===== config.mk =====
export PLATFORM = asap7
export DESIGN_NAME = calendar_rtc_flat
export DESIGN_NICKNAME = d
export VERILOG_FILES = /design/src/rtl/calendar_rtc_if.sv /design/src/rtl/calendar_rtc.sv /design/src/flat_wrapper.sv
export SDC_FILE = /design/constraint.sdc
export NUM_CORES = 1
export LEC_CHECK = 0
export ABC_CLOCK_PERIOD_IN_PS = 1120
export BUFFER_PORTS_ARGS = -buffer_cell BUFx2_ASAP7_75t_R
export CAP_MARGIN = 20
export CORE_MARGIN = 0.5
export CORE_UTILIZATION = 45
export CORNER = BC
export CTS_CLUSTER_SIZE = 25
export DETAILED_ROUTE_END_ITERATION = 8
export PLACE_DENSITY = 0.74
export SYNTH_ARGS = -nofsm -noshare
export SYNTH_HDL_FRONTEND = slang
export SYNTH_SLANG_ARGS = --single-unit

===== constraint.sdc =====
# times in ps, capacitances in fF
create_clock -name clk -period 1120 [get_ports clk]
set_input_delay 112 -clock clk [delete_from_list [all_inputs] [get_ports clk]]
set_output_delay 112 -clock clk [all_outputs]
set_load 2 [all_outputs]

===== src/rtl/calendar_rtc_if.sv =====
// Control inputs and time/date outputs of the calendar RTC, grouped as one bundle.
interface calendar_rtc_if #(
  parameter int unsigned YEAR_W = 12
);
  logic [2:0]        set_sel;
  logic              inc;
  logic              dec;
  logic              mode_12h;
  logic              alarm_en;
  logic [4:0]        alarm_hour;
  logic [5:0]        alarm_min;
  logic [5:0]        sec;
  logic [5:0]        min;
  logic [4:0]        hour;
  logic [4:0]        hour_disp;
  logic              pm;
  logic [4:0]        day;
  logic [3:0]        month;
  logic [YEAR_W-1:0] year;
  logic              is_leap_year;
  logic              tick_1hz;
  logic              alarm_hit;

  modport master (
    output set_sel, inc, dec, mode_12h, alarm_en, alarm_hour, alarm_min,
    input  sec, min, hour, hour_disp, pm, day, month, year, is_leap_year, tick_1hz, alarm_hit
  );

  modport slave (
    input  set_sel, inc, dec, mode_12h, alarm_en, alarm_hour, alarm_min,
    output sec, min, hour, hour_disp, pm, day, month, year, is_leap_year, tick_1hz, alarm_hit
  );
endinterface


===== src/rtl/calendar_rtc.sv =====
// Calendar real-time clock: 1 Hz prescaler, sec..year cascade, field editing, daily alarm.
module calendar_rtc #(
  parameter int unsigned CLK_HZ    = 50000000,
  parameter int unsigned BASE_YEAR = 2025,
  parameter int unsigned MAX_YEAR  = 3025,
  parameter int unsigned YEAR_W    = 12
) (
  input logic           clk,
  input logic           rst,
  calendar_rtc_if.slave bus
);
  localparam int unsigned PRE_W = (CLK_HZ > 1) ? $clog2(CLK_HZ) : 1;
  localparam logic [PRE_W-1:0]  PRE_TC = PRE_W'(CLK_HZ - 1);
  localparam logic [YEAR_W-1:0] BASE_Y = YEAR_W'(BASE_YEAR);
  localparam logic [YEAR_W-1:0] MAX_Y  = YEAR_W'(MAX_YEAR);

  function automatic logic leap_of(input logic [YEAR_W-1:0] y);
    int unsigned v;
    v = 32'(y);
    return (((v % 32'd4) == 32'd0) && ((v % 32'd100) != 32'd0)) || ((v % 32'd400) == 32'd0);
  endfunction

  function automatic logic [4:0] days_in(input logic [3:0] m, input logic leap);
    case (m)
      4'd2:                      return leap ? 5'd29 : 5'd28;
      4'd4, 4'd6, 4'd9, 4'd11:   return 5'd30;
      default:                   return 5'd31;
    endcase
  endfunction

  logic [PRE_W-1:0]  presc, presc_n;
  logic [5:0]        sec_q, sec_n, min_q, min_n;
  logic [4:0]        hour_q, hour_n, day_q, day_n;
  logic [3:0]        month_q, month_n;
  logic [YEAR_W-1:0] year_q, year_n;
  logic              tick_q, tick_n, alarm_q, alarm_n;
  logic              inc_q, dec_q;
  logic              run, rise_inc, rise_dec, up, dn, edit, leap_cur;
  logic [4:0]        dim, new_dim, h12;

  assign run      = (bus.set_sel == 3'd0) || (bus.set_sel == 3'd7);
  assign rise_inc = bus.inc & ~inc_q;
  assign rise_dec = bus.dec & ~dec_q;
  assign up       = rise_inc & ~rise_dec;
  assign dn       = rise_dec & ~rise_inc;
  assign edit     = (up | dn) & ~run;
  assign leap_cur = leap_of(year_q);

  // Next-state: one-shot cascade on a run-mode tick, otherwise a single-field wrapping edit.
  always_comb begin
    sec_n   = sec_q;
    min_n   = min_q;
    hour_n  = hour_q;
    day_n   = day_q;
    month_n = month_q;
    year_n  = year_q;
    alarm_n = 1'b0;
    new_dim = 5'd31;
    presc_n = (presc == PRE_TC) ? '0 : presc + PRE_W'(1);
    dim     = days_in(month_q, leap_cur);
    if (run && tick_q) begin
      if (sec_q == 6'd59) begin
        sec_n = '0;
        if (min_q == 6'd59) begin
          min_n = '0;
          if (hour_q == 5'd23) begin
            hour_n = '0;
            if (day_q >= dim) begin
              day_n = 5'd1;
              if (month_q >= 4'd12) begin
                month_n = 4'd1;
                year_n  = (year_q >= MAX_Y) ? BASE_Y : year_q + YEAR_W'(1);
              end else begin
                month_n = month_q + 4'd1;
              end
            end else begin
              day_n = day_q + 5'd1;
            end
          end else begin
            hour_n = hour_q + 5'd1;
          end
        end else begin
          min_n = min_q + 6'd1;
        end
      end else begin
        sec_n = sec_q + 6'd1;
      end
      alarm_n = bus.alarm_en && (sec_n == 6'd0) && (min_n == bus.alarm_min) &&
                (hour_n == bus.alarm_hour);
    end else if (edit) begin
      case (bus.set_sel)
        3'd1: begin
          sec_n   = up ? ((sec_q >= 6'd59) ? 6'd0 : sec_q + 6'd1)
                       : ((sec_q == 6'd0) ? 6'd59 : sec_q - 6'd1);
          presc_n = '0;
        end
        3'd2: min_n = up ? ((min_q >= 6'd59) ? 6'd0 : min_q + 6'd1)
                         : ((min_q == 6'd0) ? 6'd59 : min_q - 6'd1);
        3'd3: hour_n = up ? ((hour_q >= 5'd23) ? 5'd0 : hour_q + 5'd1)
                          : ((hour_q == 5'd0) ? 5'd23 : hour_q - 5'd1);
        3'd4: day_n = up ? ((day_q >= dim) ? 5'd1 : day_q + 5'd1)
                         : ((day_q <= 5'd1) ? dim : day_q - 5'd1);
        3'd5: begin
          month_n = up ? ((month_q >= 4'd12) ? 4'd1 : month_q + 4'd1)
                       : ((month_q <= 4'd1) ? 4'd12 : month_q - 4'd1);
          new_dim = days_in(month_n, leap_cur);
          if (day_q > new_dim) day_n = new_dim;
        end
        3'd6: begin
          year_n  = up ? ((year_q >= MAX_Y) ? BASE_Y : year_q + YEAR_W'(1))
                       : ((year_q <= BASE_Y) ? MAX_Y : year_q - YEAR_W'(1));
          new_dim = days_in(month_q, leap_of(year_n));
          if (day_q > new_dim) day_n = new_dim;
        end
        default: ;
      endcase
    end
    tick_n = (presc_n == PRE_TC);
  end

  // State register with synchronous reset taking priority over ticks and edits.
  always_ff @(posedge clk) begin
    if (rst) begin
      presc   <= '0;
      tick_q  <= 1'b0;
      alarm_q <= 1'b0;
      inc_q   <= 1'b0;
      dec_q   <= 1'b0;
      sec_q   <= '0;
      min_q   <= '0;
      hour_q  <= '0;
      day_q   <= 5'd1;
      month_q <= 4'd1;
      year_q  <= BASE_Y;
    end else begin
      presc   <= presc_n;
      tick_q  <= tick_n;
      alarm_q <= alarm_n;
      inc_q   <= bus.inc;
      dec_q   <= bus.dec;
      sec_q   <= sec_n;
      min_q   <= min_n;
      hour_q  <= hour_n;
      day_q   <= day_n;
      month_q <= month_n;
      year_q  <= year_n;
    end
  end

  assign h12              = (hour_q >= 5'd12) ? hour_q - 5'd12 : hour_q;
  assign bus.hour_disp    = !bus.mode_12h ? hour_q : ((h12 == 5'd0) ? 5'd12 : h12);
  assign bus.pm           = (hour_q >= 5'd12);
  assign bus.is_leap_year = leap_cur;
  assign bus.sec          = sec_q;
  assign bus.min          = min_q;
  assign bus.hour         = hour_q;
  assign bus.day          = day_q;
  assign bus.month        = month_q;
  assign bus.year         = year_q;
  assign bus.tick_1hz     = tick_q;
  assign bus.alarm_hit    = alarm_q;
endmodule

===== src/flat_wrapper.sv =====
// flat-port wrapper written by rule: the top's interface ports become plain ports
module calendar_rtc_flat 
#(
  parameter int unsigned CLK_HZ    = 50000000,
  parameter int unsigned BASE_YEAR = 2025,
  parameter int unsigned MAX_YEAR  = 3025,
  parameter int unsigned YEAR_W    = 12
)
  (clk, rst, bus_set_sel, bus_inc, bus_dec, bus_mode_12h, bus_alarm_en, bus_alarm_hour, bus_alarm_min, bus_sec, bus_min, bus_hour, bus_hour_disp, bus_pm, bus_day, bus_month, bus_year, bus_is_leap_year, bus_tick_1hz, bus_alarm_hit);
  calendar_rtc_if #(.YEAR_W(YEAR_W)) bus_i ();
  input logic clk;
  input logic rst;
  input wire logic [$bits(bus_i.set_sel)-1:0] bus_set_sel;
  input wire logic [$bits(bus_i.inc)-1:0] bus_inc;
  input wire logic [$bits(bus_i.dec)-1:0] bus_dec;
  input wire logic [$bits(bus_i.mode_12h)-1:0] bus_mode_12h;
  input wire logic [$bits(bus_i.alarm_en)-1:0] bus_alarm_en;
  input wire logic [$bits(bus_i.alarm_hour)-1:0] bus_alarm_hour;
  input wire logic [$bits(bus_i.alarm_min)-1:0] bus_alarm_min;
  output wire logic [$bits(bus_i.sec)-1:0] bus_sec;
  output wire logic [$bits(bus_i.min)-1:0] bus_min;
  output wire logic [$bits(bus_i.hour)-1:0] bus_hour;
  output wire logic [$bits(bus_i.hour_disp)-1:0] bus_hour_disp;
  output wire logic [$bits(bus_i.pm)-1:0] bus_pm;
  output wire logic [$bits(bus_i.day)-1:0] bus_day;
  output wire logic [$bits(bus_i.month)-1:0] bus_month;
  output wire logic [$bits(bus_i.year)-1:0] bus_year;
  output wire logic [$bits(bus_i.is_leap_year)-1:0] bus_is_leap_year;
  output wire logic [$bits(bus_i.tick_1hz)-1:0] bus_tick_1hz;
  output wire logic [$bits(bus_i.alarm_hit)-1:0] bus_alarm_hit;
  assign bus_i.set_sel = bus_set_sel;
  assign bus_i.inc = bus_inc;
  assign bus_i.dec = bus_dec;
  assign bus_i.mode_12h = bus_mode_12h;
  assign bus_i.alarm_en = bus_alarm_en;
  assign bus_i.alarm_hour = bus_alarm_hour;
  assign bus_i.alarm_min = bus_alarm_min;
  assign bus_sec = bus_i.sec;
  assign bus_min = bus_i.min;
  assign bus_hour = bus_i.hour;
  assign bus_hour_disp = bus_i.hour_disp;
  assign bus_pm = bus_i.pm;
  assign bus_day = bus_i.day;
  assign bus_month = bus_i.month;
  assign bus_year = bus_i.year;
  assign bus_is_leap_year = bus_i.is_leap_year;
  assign bus_tick_1hz = bus_i.tick_1hz;
  assign bus_alarm_hit = bus_i.alarm_hit;
  calendar_rtc #(.CLK_HZ(CLK_HZ), .BASE_YEAR(BASE_YEAR), .MAX_YEAR(MAX_YEAR), .YEAR_W(YEAR_W)) u_core (.clk(clk), .rst(rst), .bus(bus_i));
endmodule

===== asap7_excerpts/config.mk =====
# Some lines of asap7/config.mk
# A value set with ?= is a default, which the design's own settings replace.
export DONT_USE_CELLS          = *x1p*_ASAP7* *xp*_ASAP7*
export DONT_USE_CELLS          += SDF* ICG*
export IO_PLACER_H             ?= M4
export IO_PLACER_V             ?= M5
export PLACE_DENSITY ?= 0.60
export MIN_ROUTING_LAYER       ?= M2
export MIN_CLK_ROUTING_LAYER   ?= M4
export MAX_ROUTING_LAYER       ?= M7

===== asap7_excerpts/tech.lef =====
# Some lines of asap7/lef/asap7_tech_1x_201209.lef
LAYER M1
  TYPE ROUTING ;
  DIRECTION VERTICAL ;
  PITCH 0.036 ;
  WIDTH 0.018 ;
END M1
LAYER M2
  TYPE ROUTING ;
  DIRECTION HORIZONTAL ;
  WIDTH 0.018 ;
  PITCH 0.045 0.036 ;
END M2
LAYER M3
  TYPE ROUTING ;
  DIRECTION VERTICAL ;
  PITCH 0.036 ;
  WIDTH 0.018 ;
END M3
LAYER M4
  TYPE ROUTING ;
  DIRECTION HORIZONTAL ;
  PITCH 0.048 ;
  WIDTH 0.024 ;
END M4
LAYER M5
  TYPE ROUTING ;
  DIRECTION VERTICAL ;
  PITCH 0.048 ;
  WIDTH 0.024 ;
END M5
LAYER M6
  TYPE ROUTING ;
  DIRECTION HORIZONTAL ;
  PITCH 0.064 ;
  WIDTH 0.032 ;
END M6
LAYER M7
  TYPE ROUTING ;
  DIRECTION VERTICAL ;
  PITCH 0.064 ;
  WIDTH 0.032 ;
  TYPE ROUTING ;
  DIRECTION VERTICAL ;
END M7
# Some lines of asap7/lef/asap7sc7p5t_28_R_1x_220121a.lef
SITE asap7sc7p5t
  CLASS CORE ;
  SIZE 0.054 BY 0.270 ;
END asap7sc7p5t

===== asap7_excerpts/setRC.tcl =====
# Some lines of asap7/setRC.tcl
# Resistance in kohm and capacitance in fF, per um of wire. Final timing uses extracted values instead.
set_layer_rc -layer M2 -resistance 4.62311E-02 -capacitance 1.84542E-01
set_layer_rc -layer M3 -resistance 3.63251E-02 -capacitance 1.53955E-01
set_layer_rc -layer M4 -resistance 2.03083E-02 -capacitance 1.89434E-01
set_layer_rc -layer M5 -resistance 1.93005E-02 -capacitance 1.71593E-01
set_layer_rc -layer M6 -resistance 1.18619E-02 -capacitance 1.76146E-01
set_layer_rc -layer M7 -resistance 1.25311E-02 -capacitance 1.47030E-01
set_wire_rc -signal -resistance 3.23151E-02 -capacitance 1.73323E-01
set_wire_rc -clock -resistance 5.13971E-02 -capacitance 1.44549E-01

===== asap7_excerpts/cells.lib =====
/* An excerpt, not the whole library; the values are those that the flow read. It holds, for a
   selection of cell families, the type with the most total area after synthesis. It also covers
   part of the worst setup path after layout. Delay tables are given for some arcs of that path.
   Further tables are examples, with their first few index points only. Units and nominal
   conditions, the same in each file, are given once. Other cells, attributes and tables are
   omitted. */
/* asap7/lib/NLDM/asap7sc7p5t_AO_RVT_FF_nldm_211120.lib.gz */
library (asap7sc7p5t_AO_RVT_FF_nldm_211120) {
  delay_model : table_lookup;
  capacitive_load_unit (1,ff);
  leakage_power_unit : "1pW";
  time_unit : "1ps";
  voltage_unit : "1V";
  input_threshold_pct_fall : 50;
  input_threshold_pct_rise : 50;
  nom_temperature : 0;
  nom_voltage : 0.77;
  output_threshold_pct_fall : 50;
  output_threshold_pct_rise : 50;
  slew_lower_threshold_pct_fall : 10;
  slew_lower_threshold_pct_rise : 10;
  slew_upper_threshold_pct_fall : 90;
  slew_upper_threshold_pct_rise : 90;
  operating_conditions (PVT_0P77V_0C) {
    process : 1;
    temperature : 0;
    voltage : 0.77;
  }
  lu_table_template (delay_template_7x7_x1) {
    variable_1 : input_net_transition;
    variable_2 : total_output_net_capacitance;
  }
  power_lut_template (power_template_7x7_x1) {
    variable_1 : input_transition_time;
    variable_2 : total_output_net_capacitance;
  }
  cell (AO21x1_ASAP7_75t_R) {
    area : 0.08748;
    leakage_power () {
      value : 82.0151;
    }
    pin (Y) {
      direction : output;
      function : "(A1 * A2) + (B)";
      timing () {
        related_pin : "A2";
        timing_sense : positive_unate;
        timing_type : combinational;
        cell_fall (delay_template_7x7_x1) {
          index_1 ("5, 10, 20, 40, 80, 160, 320");
          index_2 ("0.72, 1.44, 2.88, 5.76, 11.52, 23.04, 46.08");
          values ( \
            "13.5205, 15.6911, 19.4653, 26.3651, 39.7711, 66.3741, 119.53", \
            "14.8948, 17.0571, 20.8193, 27.7271, 41.1169, 67.7302, 120.902", \
            "17.4909, 19.6835, 23.4778, 30.3877, 43.7983, 70.4115, 123.585", \
            "21.1703, 23.4258, 27.2584, 34.3194, 47.8001, 74.4034, 127.569", \
            "26.5069, 28.8672, 32.8303, 39.9146, 53.4545, 80.2446, 133.423", \
            "34.1768, 36.7735, 40.9373, 48.097, 61.5962, 88.3598, 141.811", \
            "45.7735, 48.6897, 53.2838, 60.7222, 74.4077, 100.927, 154.238" \
          );
        }
      }
      internal_power () {
        related_pin : "B";
        when : "(!A1 * !A2)";
        rise_power (power_template_7x7_x1) {
          index_1 ("5, 10");
          index_2 ("0.72, 1.44, 2.88");
          values ( \
            "0.124563, 0.130423, 0.135505", \
            "0.118582, 0.123404, 0.128664" \
          );
        }
      }
    }
    pin (A1) {
      direction : input;
      capacitance : 0.620008;
    }
    pin (A2) {
      direction : input;
      capacitance : 0.634173;
    }
    pin (B) {
      direction : input;
      capacitance : 0.634463;
    }
  }
}
/* asap7/lib/NLDM/asap7sc7p5t_OA_RVT_FF_nldm_211120.lib.gz */
library (asap7sc7p5t_OA_RVT_FF_nldm_211120) {
  lu_table_template (delay_template_7x7_x1) {
    variable_1 : input_net_transition;
    variable_2 : total_output_net_capacitance;
  }
  cell (OA21x2_ASAP7_75t_R) {
    area : 0.10206;
    pin (Y) {
      direction : output;
      function : "(A1 * B) + (A2 * B)";
      timing () {
        related_pin : "A1";
        timing_sense : positive_unate;
        timing_type : combinational;
        cell_fall (delay_template_7x7_x1) {
          index_1 ("5, 10, 20, 40, 80, 160, 320");
          index_2 ("1.44, 2.88, 5.76, 11.52, 23.04, 46.08, 92.16");
          values ( \
            "16.9888, 19.4744, 23.5925, 30.8285, 44.4644, 71.2803, 124.764", \
            "18.0556, 20.5361, 24.6566, 31.9028, 45.534, 72.3642, 125.871", \
            "20.2547, 22.7275, 26.8179, 34.0033, 47.6281, 74.5127, 127.923", \
            "23.7309, 26.284, 30.5035, 37.8566, 51.5199, 78.3427, 131.831", \
            "29.0106, 31.7012, 36.047, 43.5237, 57.2979, 84.1206, 137.581", \
            "36.7434, 39.6477, 44.2654, 51.9074, 65.7758, 92.7177, 146.326", \
            "48.0763, 51.3305, 56.2412, 64.256, 78.4745, 105.434, 158.912" \
          );
        }
      }
    }
    pin (A1) {
      direction : input;
      capacitance : 0.618357;
    }
    pin (A2) {
      direction : input;
      capacitance : 0.64849;
    }
    pin (B) {
      direction : input;
      capacitance : 0.636321;
    }
  }
}
/* asap7/lib/NLDM/asap7sc7p5t_SIMPLE_RVT_FF_nldm_211120.lib.gz */
library (asap7sc7p5t_SIMPLE_RVT_FF_nldm_250407) {
  lu_table_template (delay_template_7x7) {
    variable_1 : input_net_transition;
    variable_2 : total_output_net_capacitance;
  }
  cell (AND3x1_ASAP7_75t_R) {
    area : 0.08748;
    cell_leakage_power : 64.4823;
    leakage_power () {
      value : 64.4823;
    }
    pin (Y) {
      direction : output;
      function : "(A * B * C)";
    }
    pin (A) {
      direction : input;
      capacitance : 0.653322;
    }
    pin (B) {
      direction : input;
      capacitance : 0.612447;
    }
    pin (C) {
      direction : input;
      capacitance : 0.645417;
    }
  }
  cell (AND5x1_ASAP7_75t_R) {
    area : 0.11664;
    pin (Y) {
      direction : output;
      function : "(A * B * C * D * E)";
      timing () {
        related_pin : "D";
        timing_sense : positive_unate;
        timing_type : combinational;
        cell_rise (delay_template_7x7) {
          index_1 ("5, 10, 20, 40, 80, 160, 320");
          index_2 ("5.76, 11.52, 23.04, 46.08, 92.16, 184.32, 368.64");
          values ( \
            "42.9185, 58.836, 89.3039, 149.713, 270.381, 511.611, 994.218", \
            "43.6827, 59.6158, 90.0994, 150.503, 271.18, 512.439, 995.012", \
            "45.0067, 60.9195, 91.405, 151.814, 272.504, 513.751, 996.309", \
            "47.126, 63.0928, 93.5832, 153.995, 274.685, 515.939, 998.502", \
            "50.1902, 66.3245, 96.971, 157.379, 278.068, 519.279, 1001.85", \
            "54.5747, 70.8644, 101.591, 162.296, 282.972, 524.229, 1006.7", \
            "60.6272, 77.1725, 108.086, 168.774, 289.742, 531.013, 1013.56" \
          );
        }
      }
    }
    pin (A) {
      direction : input;
      capacitance : 0.565781;
    }
    pin (B) {
      direction : input;
      capacitance : 0.521039;
    }
    pin (C) {
      direction : input;
      capacitance : 0.519626;
    }
    pin (D) {
      direction : input;
      capacitance : 0.519304;
    }
    pin (E) {
      direction : input;
      capacitance : 0.560405;
    }
  }
  cell (NAND2x1_ASAP7_75t_R) {
    area : 0.08748;
    cell_leakage_power : 73.0228;
    leakage_power () {
      value : 73.0228;
    }
    pin (Y) {
      direction : output;
      function : "(!A) + (!B)";
    }
    pin (A) {
      direction : input;
      capacitance : 1.07898;
    }
    pin (B) {
      direction : input;
      capacitance : 1.08055;
    }
  }
  cell (XNOR2x2_ASAP7_75t_R) {
    area : 0.16038;
    cell_leakage_power : 154.365;
    leakage_power () {
      value : 154.365;
    }
    pin (Y) {
      direction : output;
      function : "(A * B) + (!A * !B)";
    }
    pin (A) {
      direction : input;
      capacitance : 1.08224;
    }
    pin (B) {
      direction : input;
      capacitance : 1.01434;
    }
  }
}
/* asap7/lib/NLDM/asap7sc7p5t_SEQ_RVT_FF_nldm_220123.lib */
library (asap7sc7p5t_SEQ_RVT_FF_nldm_220123) {
  power_lut_template (passive_power_template_7x1) {
    variable_1 : input_transition_time;
  }
  cell (DFFHQNx1_ASAP7_75t_R) {
    area : 0.2916;
    leakage_power () {
      value : 150.698;
    }
    pin (QN) {
      direction : output;
      function : "IQN";
    }
    pin (CLK) {
      direction : input;
      capacitance : 0.52201;
      internal_power () {
        when : "(!D * !QN)";
        fall_power (passive_power_template_7x1) {
          index_1 ("5, 10");
          values ( \
            "0.729938, 0.724046" \
          );
        }
      }
    }
    pin (D) {
      direction : input;
      capacitance : 0.62135;
    }
    ff (IQN,IQNN) {
      clocked_on : "CLK";
      next_state : "!D";
    }
  }
}

## Yosys cells after proc, flatten, opt, wreduce, memory -nomap -nowiden

Index checks and enable logic that the tools add are counted.

| word-level totals | value |
|---|---|
| flip-flop bits (word level) | 68 |
| bits of input ports | 20 |
| output and inout bits | 47 |

| cells by class | value |
|---|---|
| add/sub/neg operators | 14 |
| divide/modulo/power cells | 4 |
| $lt $le $gt $ge | 12 |
| equality and inequality tests | 31 |
| mux-type cells | 77 |
| bitwise logic cells | 12 |
| reduce and logical (&&, ||, !) cells | 37 |

Operators with widths:

| kind | number |
|---|---|
| 2-to-1 mux 5 bit | 29 |
| 2-to-1 mux 12 bit | 11 |
| logical NOT 32 bit | 4 |
| 2-to-1 mux 26 bit | 4 |
| 2-to-1 mux 6 bit | 17 |
| remainder unit 12 x 7 -> 32 bit, second input constant | 2 |
| remainder unit 12 x 9 -> 32 bit, second input constant | 2 |
| nonzero test 32 bit | 2 |
| equality test 26 bit, second input constant | 2 |
| 2-to-1 mux 4 bit | 10 |
| one-hot mux 5 bit (2 select lines) | 3 |
| adder 26 x 1 -> 26 bit, second input constant | 1 |
| logical NOT 6 bit | 3 |
| equality test 4 x 3 -> 1 bit, second input constant | 4 |
| equality test 4 bit, second input constant | 4 |
| one-hot mux 5 bit (3 select lines) | 1 |
| AND reduction 7 bit | 2 |
| adder 12 x 1 -> 12 bit, second input constant | 1 |
| adder 6 x 1 -> 6 bit, second input constant | 2 |
| equality test 3 bit, second input constant | 4 |
| equality test 6 bit, second input constant | 2 |
| >= comparator 12 bit, second input constant | 1 |
| >= comparator 6 bit, second input constant | 2 |
| <= comparator 12 x 11 -> 1 bit, second input constant | 1 |
| 36 further kinds | 73 |

## Depth between registers and ports, before layout

| depth | value |
|---|---|
| depth after elaboration | 19 |
| mapped depth | 22 |

## Worst setup path after synthesis

OpenSTA, ideal clock, no wires.

| timing | value |
|---|---|
| path type | input to register |
| start point | in bus_inc |
| end point | reg u_core.day_q[3] (netlist: u_core.bus.day[3]) |
| library setup time | 10.1 ps |
| arrival time | 542.9 ps |
| data required time | 1109.9 ps |
| path slack | 567.0 ps |
| stages | 20 |
| buffers on the path | 2 |
| path through | AND2x2 > NAND2x1 > BUFx2 > AO221x1 > OA21x2 > OR3x2 > AOI221x1 > OA211x2 > AO211x2 > AO21x1 > BUFx4f > AO21x2 > AND2x2 > AOI221x1 > OA221x2 > OA211x2 > OA31x2 > OA21x2 > OR4x1 > OA211x2 |

| between the ends | value |
|---|---|
| word-level cells in the longest chain between the ends | 15 |
| elaborated cells on any way between the ends | 40 |
| those cells by class | 2 x div; 2 x order compare; 7 x eq/ne; 15 x mux; 6 x bitwise; 8 x reduce/logical |

RTL lines:

| what | RTL line | text |
|---|---|---|
| start: declaration | flat_wrapper.sv:14 | `input wire logic [$bits(bus_i.inc)-1:0] bus_inc;` |
| AND 1 bit * | calendar_rtc.sv:42 | `assign rise_inc = bus.inc & ~inc_q;` |
| AND 1 bit | calendar_rtc.sv:44 | `assign up = rise_inc & ~rise_dec;` |
| 2-to-1 mux 12 bit | calendar_rtc.sv:110 | `year_n = up ? ((year_q >= MAX_Y) ? BASE_Y : year_q + YEAR_W'(1))` |
| remainder unit 12 x 7 -> 32 bit | calendar_rtc.sv:20 | `return (((v % 32'd4) == 32'd0) && ((v % 32'd100) != 32'd0)) \|\| ((v % 32'd400) == 32'd0);` |
| nonzero test 32 bit | calendar_rtc.sv:20 |  |
| logical AND 1 bit | calendar_rtc.sv:20 |  |
| logical OR 1 bit | calendar_rtc.sv:20 |  |
| 2-to-1 mux 1 bit | calendar_rtc.sv:25 | `4'd2: return leap ? 5'd29 : 5'd28;` |
| one-hot mux 5 bit (2 select lines) | calendar_rtc.sv:24 | `case (m)` |
| 2-to-1 mux 5 bit | calendar_rtc.sv:91 | `case (bus.set_sel)` |
| 2-to-1 mux 5 bit | calendar_rtc.sv:90 | `end else if (edit) begin` |
| 2-to-1 mux 5 bit | calendar_rtc.sv:61 | `if (run && tick_q) begin` |
| > comparator 5 bit | calendar_rtc.sv:113 | `if (day_q > new_dim) day_n = new_dim;` |
| != test 3 x 1 -> 1 bit (no source line) | -- |  |
| AND reduction 7 bit (no source line) | -- |  |
| end signal: assignment | calendar_rtc.sv:144 | `day_q <= day_n;` |
| end: declaration | calendar_rtc.sv:33 | `logic [4:0] hour_q, hour_n, day_q, day_n;` |

Every way passes the cells marked *; elsewhere a longest branch is shown, timed or not. The select of a mux whose other input is x is not followed.
A chain may end at the register's enable or synchronous reset.

## Worst setup path in the final report

| timing | value |
|---|---|
| start point | reg u_core.year_q[11] (netlist: u_core.bus.year[11]) |
| end point | out bus_is_leap_year |

| between the ends | value |
|---|---|
| word-level cells in the longest chain between the ends | 4 |
| elaborated cells on any way between the ends | 6 |
| those cells by class | 2 x div; 4 x reduce/logical |

RTL lines:

| what | RTL line | text |
|---|---|---|
| start: declaration | calendar_rtc.sv:35 | `logic [YEAR_W-1:0] year_q, year_n;` |
| start signal: assignment | calendar_rtc.sv:146 | `year_q <= year_n;` |
| remainder unit 12 x 7 -> 32 bit | calendar_rtc.sv:20 |  |
| nonzero test 32 bit | calendar_rtc.sv:20 |  |
| logical AND 1 bit | calendar_rtc.sv:20 |  |
| logical OR 1 bit * | calendar_rtc.sv:20 |  |
| end: declaration | flat_wrapper.sv:28 | `output wire logic [$bits(bus_i.is_leap_year)-1:0] bus_is_leap_year;` |

Every way passes the cells marked *; elsewhere a longest branch is shown, timed or not.

## Use of the excerpt's cells after synthesis

Instances and area:

| cell type | number | area of all instances (µm²) |
|---|---|---|
| DFFHQNx1 | 68 | 19.829 |
| AO21x1 | 96 | 8.398 |
| NAND2x1 | 85 | 7.436 |
| AND3x1 | 77 | 6.736 |
| XNOR2x2 | 41 | 6.576 |
| OA21x2 | 52 | 5.307 |
| AND5x1 | 7 | 0.816 |
| other types (36) | 642 | 65.712 |
| all cells | 1068 | 120.810 |

## Cell delays on the worst setup path of the routed design

Extracted parasitics: loads include the wires, and delays are computed at the effective capacitance, not at the whole load.

| launch | value |
|---|---|
| path type | register to output |
| launch clock arrival | 47.8 ps |

Arcs:

| cell type | timing arc | edges | wire delay to the input (ps) | input transition (ps) | load capacitance (fF) | arc delay (ps) | output arrival (ps) |
|---|---|---|---|---|---|---|---|
| DFFHQNx1 | CLK->QN | rise->rise | 0.0 | 18.1 | 13.52 | 76.0 | 123.9 |
| INVx1 | A->Y | rise->fall | 0.9 | 89.4 | 11.45 | 54.2 | 179.0 |
| OR4x1 | C->Y | fall->fall | 0.8 | 74.3 | 1.72 | 38.6 | 218.4 |
| AO33x2 | B1->Y | fall->fall | 0.0 | 17.1 | 2.95 | 33.4 | 251.9 |
| AND3x1 | C->Y | fall->fall | 0.2 | 15.2 | 4.77 | 24.3 | 276.3 |
| AO21x1 | B->Y | fall->fall | 0.5 | 28.6 | 2.10 | 23.5 | 300.3 |
| XOR2x2 | B->Y | fall->rise | 0.2 | 14.5 | 1.97 | 27.6 | 328.1 |
| AND2x2 | A->Y | rise->rise | 0.2 | 10.7 | 8.30 | 25.9 | 354.2 |
| AND5x1 | D->Y | rise->rise | 0.5 | 29.6 | 2.19 | 36.1 | 390.8 |
| OR3x1 | A->Y | rise->rise | 0.1 | 21.4 | 4.93 | 24.8 | 415.7 |
| NOR2x1 | A->Y | rise->fall | 0.4 | 32.7 | 3.69 | 22.1 | 438.1 |
| OA211x2 | A2->Y | fall->fall | 0.2 | 27.5 | 0.72 | 27.4 | 465.7 |
| OA21x2 | A1->Y | fall->fall | 0.1 | 9.4 | 0.68 | 16.6 | 482.4 |
| AO21x1 | A2->Y | fall->fall | 0.0 | 6.3 | 5.13 | 24.5 | 506.9 |
| INVx1 | A->Y | fall->rise | 0.9 | 30.5 | 0.89 | 11.0 | 518.7 |
| BUFx2 | A->Y | rise->rise | 0.1 | 12.9 | 2.13 | 16.2 | 535.0 |

| at the end point | value |
|---|---|
| arrival time | 535.2 ps |
| data required time | 1008.0 ps |
| path slack | 472.8 ps |

==> run_results.csv <==
group,metric,value,unit
logic_synthesis,synth-xor-area-share,7.04,%
pwr,sw_frac_of_total,38.4,%
logic_synthesis,synth_common_cells,"AO21x1 (96), NAND2x1 (85), AND3x1 (77), INVx1 (75), AND2x2 (71)",
global_routing,grt_pass1_wl,4.17,mm
placed_design,dp_hpwl,1.91,mm
pwr,leakagePower,84.1,nW
sta,period_share,57.8,%
floorplanning,start_util,45.7,%
critical_path,cp.required,1008,ps
logic_synthesis,synthCells,1068,
clock_network,ctsHoldBuffers,0,
pwr,combPwrFrac,49.3,%
flow_run,cap_violations,0,
detailed_routing,via_count,10200,
logic_synthesis,synth-seq-cells,68,
final_layout,layout.nets,1094,
final_layout,layout-drive-gt1-share,32.8,%
pwr,power.density,2780,nW/µm²
clock_network,worstSkewPairLatency,49,ps
sta,setup_tns,0,ps
clock_network,clock-sinks,68,
global_routing,grtUsagem4,1.82,%
floorplanning,fp.dieW,17.4,µm
logic_synthesis,synth_sequential_area_ratio,16.4,%
global_routing,grt_start_max_net_pins,38,
detailed_routing,wirelength,2.57,mm
worst_hold_path,worstHoldPathType,"flop to flop",
logic_synthesis,yosys.cell_types.count,43,
floorplanning,coreArea,264,µm²
logic_synthesis,synth-adder-area-share,0.217,%
logic_synthesis,synth_compound_area_share,36.8,%
global_routing,grt_use_m3,20.6,%
critical_path,arrival,535,ps
logic_synthesis,synth-async-reset-ratio,0,%
critical_path,path_max_fanout,15,
detailed_routing,final_antenna_net_count,0,
pwr,intPower,0.216,mW
logic_synthesis,yosys.area_share.simple,32.2,%
clock_network,cts_tree,"done",
critical_path,start_kind,"flop",
sta,finalClockSkew,3.91,ps
logic_synthesis,synth.most_common_cell,"AO21x1",
logic_synthesis,syn_area_per_cell,0.113,µm²
clock_network,clk_path_buf_depth,2,
pwr,clockPowerShare,21.4,%
sta,worst_slew_pin_slew,174,ps
pwr,irDropWorstVdd,1.43,mV
detailed_routing,dr.pass1.iters,4,
clock_network,cts_resized,0,
floorplanning,io_pins,67,
final_layout,area_delta_synth_final,4.01,%
clock_network,clkTransAtPathRegs,18,ps
logic_synthesis,syn-cell-area,121,µm²
floorplanning,die_h,17.4,µm
sta,maxSlewHeadroom,45.5,%
logic_synthesis,ys_warn_count,1,
floorplanning,row_count,60,
placed_design,place.port_buffers,66,
sta,hold_violations,0,
global_routing,grt_pass1_vias,8842,
global_routing,overflow,0,
pwr,p_sw,0.134,mW
sta,rsz0062_at_grt,"false",
logic_synthesis,synth_comb_area_leader,"compound AO/OA/AOI/OAI gates",
placed_design,gp_congestion,0.586,
logic_synthesis,postSynthNetCount,1088,
final_layout,antennaDiodeCount,0,
clock_network,cts_setup_buffers,0,
detailed_routing,drc,0,
sta,setup_viol,0,
clock_network,clock-root-buffer,"BUFx4",
logic_synthesis,synthFlopType,"DFFHQNx1",
logic_synthesis,synth_top_area_share,16.4,%
critical_path,cp-end-kind,"output pin",
run_status,outcome,"complete, no violations",
sta,fmax,1550,MHz
logic_synthesis,yosysTopAreaCell,"DFFHQNx1",
global_routing,grtUsagem2,24.9,%
detailed_routing,avgViaCountPerCell,8.51,
critical_path,criticalPathCategory,"flop to output pin",
global_routing,grt_usage,10.2,%
pwr,pwr-share-seq,29.3,%
sta,holdWs,48.2,ps
detailed_routing,drt_iter0_markers,315,
floorplanning,die_area,302,µm²
logic_synthesis,synthTopCellsByArea,"DFFHQNx1 (16%), AO21x1 (7.0%), NAND2x1 (6.2%)",
sta,slew_viol_final,0,
clock_network,cts_max_level,3,
detailed_routing,avgRoutedWirePerCell,2.15,µm
clock_network,numCtsBuffers,9,
global_routing,grt_busiest_layer,"M2",
sta,period_needed,647,ps
-- cell usage in the layout (no fill, tap or decap), types with 2 or more instances in the layout --
cell type	netlist	routed
AO21x1	96	96
NAND2x1	85	85
AND3x1	77	77
INVx1	75	75
AND2x2	71	71
DFFHQNx1	68	68
BUFx2	64	66
OR3x1	53	53
OA21x2	52	52
OAI21x1	43	43
XNOR2x2	41	41
OA211x2	39	39
NOR2x1	38	38
OR4x1	31	31
AOI21x1	29	29
OR2x2	25	25
AO221x1	22	22
AO32x1	17	17
AND4x1	17	17
XOR2x2	12	12
AOI211x1	12	12
AOI22x1	11	11
AO22x1	10	10
OR5x1	10	10
OAI22x1	10	10
BUFx4	0	9
OA22x2	7	7
AND5x1	7	7
AO211x2	6	6
AOI221x1	6	6
NAND3x1	4	4
NOR3x1	4	4
AO31x2	4	4
OA31x2	4	4
AO21x2	3	3
INVx3	0	3
MAJx2	2	2
BUFx4f	2	2
-- routing by layer --
| layer | share of wire (%) | vias up | wire length (µm) |
|---|---|---|---|
| M7 | 0 | - | 0 |
| M6 | 0 | 0 | 0 |
| M5 | 2.5 | 0 | 64 |
| M4 | 10 | 102 | 269 |
| M3 | 50 | 710 | 1280 |
| M2 | 37 | 5459 | 964 |
| M1 | - | 3930 | - |
-- worst max-delay path, cell delays in order (launching register included) --
cell      delay (ps)
DFFHQNx1          76
INVx1             54
OR4x1             39
AO33x2            33
AND3x1            24
AO21x1            24
XOR2x2            28
AND2x2            26
AND5x1            36
OR3x1             25
NOR2x1            22
OA211x2           27
OA21x2            17
AO21x1            24
INVx1             11
BUFx2             16
-- stage by stage --
stage | worst slack [ps] | std cells | total power [mW] | util (%) | area, µm²
3_5_place_dp | 484 | 1183 | 0.277 | 46.8 | 124
6_report | 473 | 1199 | 0.350 | 47.6 | 126
2_1_floorplan | 567 | 1068 | 0.265 | - | 121
4_1_cts | 473 | 1199 | 0.350 | 47.6 | 126
3_3_place_gp | 492 | 1183 | 0.276 | 46.8 | 124
5_1_grt | 454 | 1199 | 0.361 | 47.6 | 126
-- state kept, by name, summed over array words and instances (netlist names) --
signal / flops
u_core.bus.sec: 6
u_core.bus.year: 12
u_core.bus.tick_1hz: 1
u_core.presc: 26
u_core.bus.alarm_hit: 1
u_core.bus.hour: 5
u_core.dec_q: 1
u_core.inc_q: 1
u_core.bus.day: 5
u_core.bus.month: 4
u_core.bus.min: 6
-- kinds of logic after synthesis --
group	count (synthesis)
AOI/OAI and AO/OA	373
DFF	68
xor gates and xnor gates	53
and+or+nand+nor	424
buffers and inverters	148
adders and majority gates	2
-- power by group through the flow --
stage                     Combinational (mW)  Sequential [mW]  Clock [mW]
after floorplan                        0.165            0.100           0
after global placement                 0.170            0.106           0
after detailed placement               0.172            0.106           0
after CTS                              0.172            0.102      0.0756
after global routing                   0.180            0.103      0.0784
final                                  0.173            0.102      0.0749
-- worst paths after layout --
path                  startpoint           endpoint  slack [ps]  cells past startpoint
max reg2reg  u_core.bus.year[10]  u_core.bus.day[3]         480                     18
max          u_core.bus.year[11]   bus_is_leap_year         473                     15
min reg2reg     u_core.presc[17]   u_core.presc[17]          48                      2
min             u_core.presc[17]   u_core.presc[17]          48                      2
-- cell type report --
class / instances / area, µm²
Fill cell: 1359 / 139
Multi-Input combinational cell: 852 / 92.2
Sequential cell: 68 / 19.8
Timing Repair Buffer: 67 / 4.90
Tap cell: 120 / 3.50
Inverter: 76 / 3.34
Clock buffer: 12 / 1.59
Clock inverter: 4 / 0.335
Note: power is estimated with default switching activity, not from simulation.
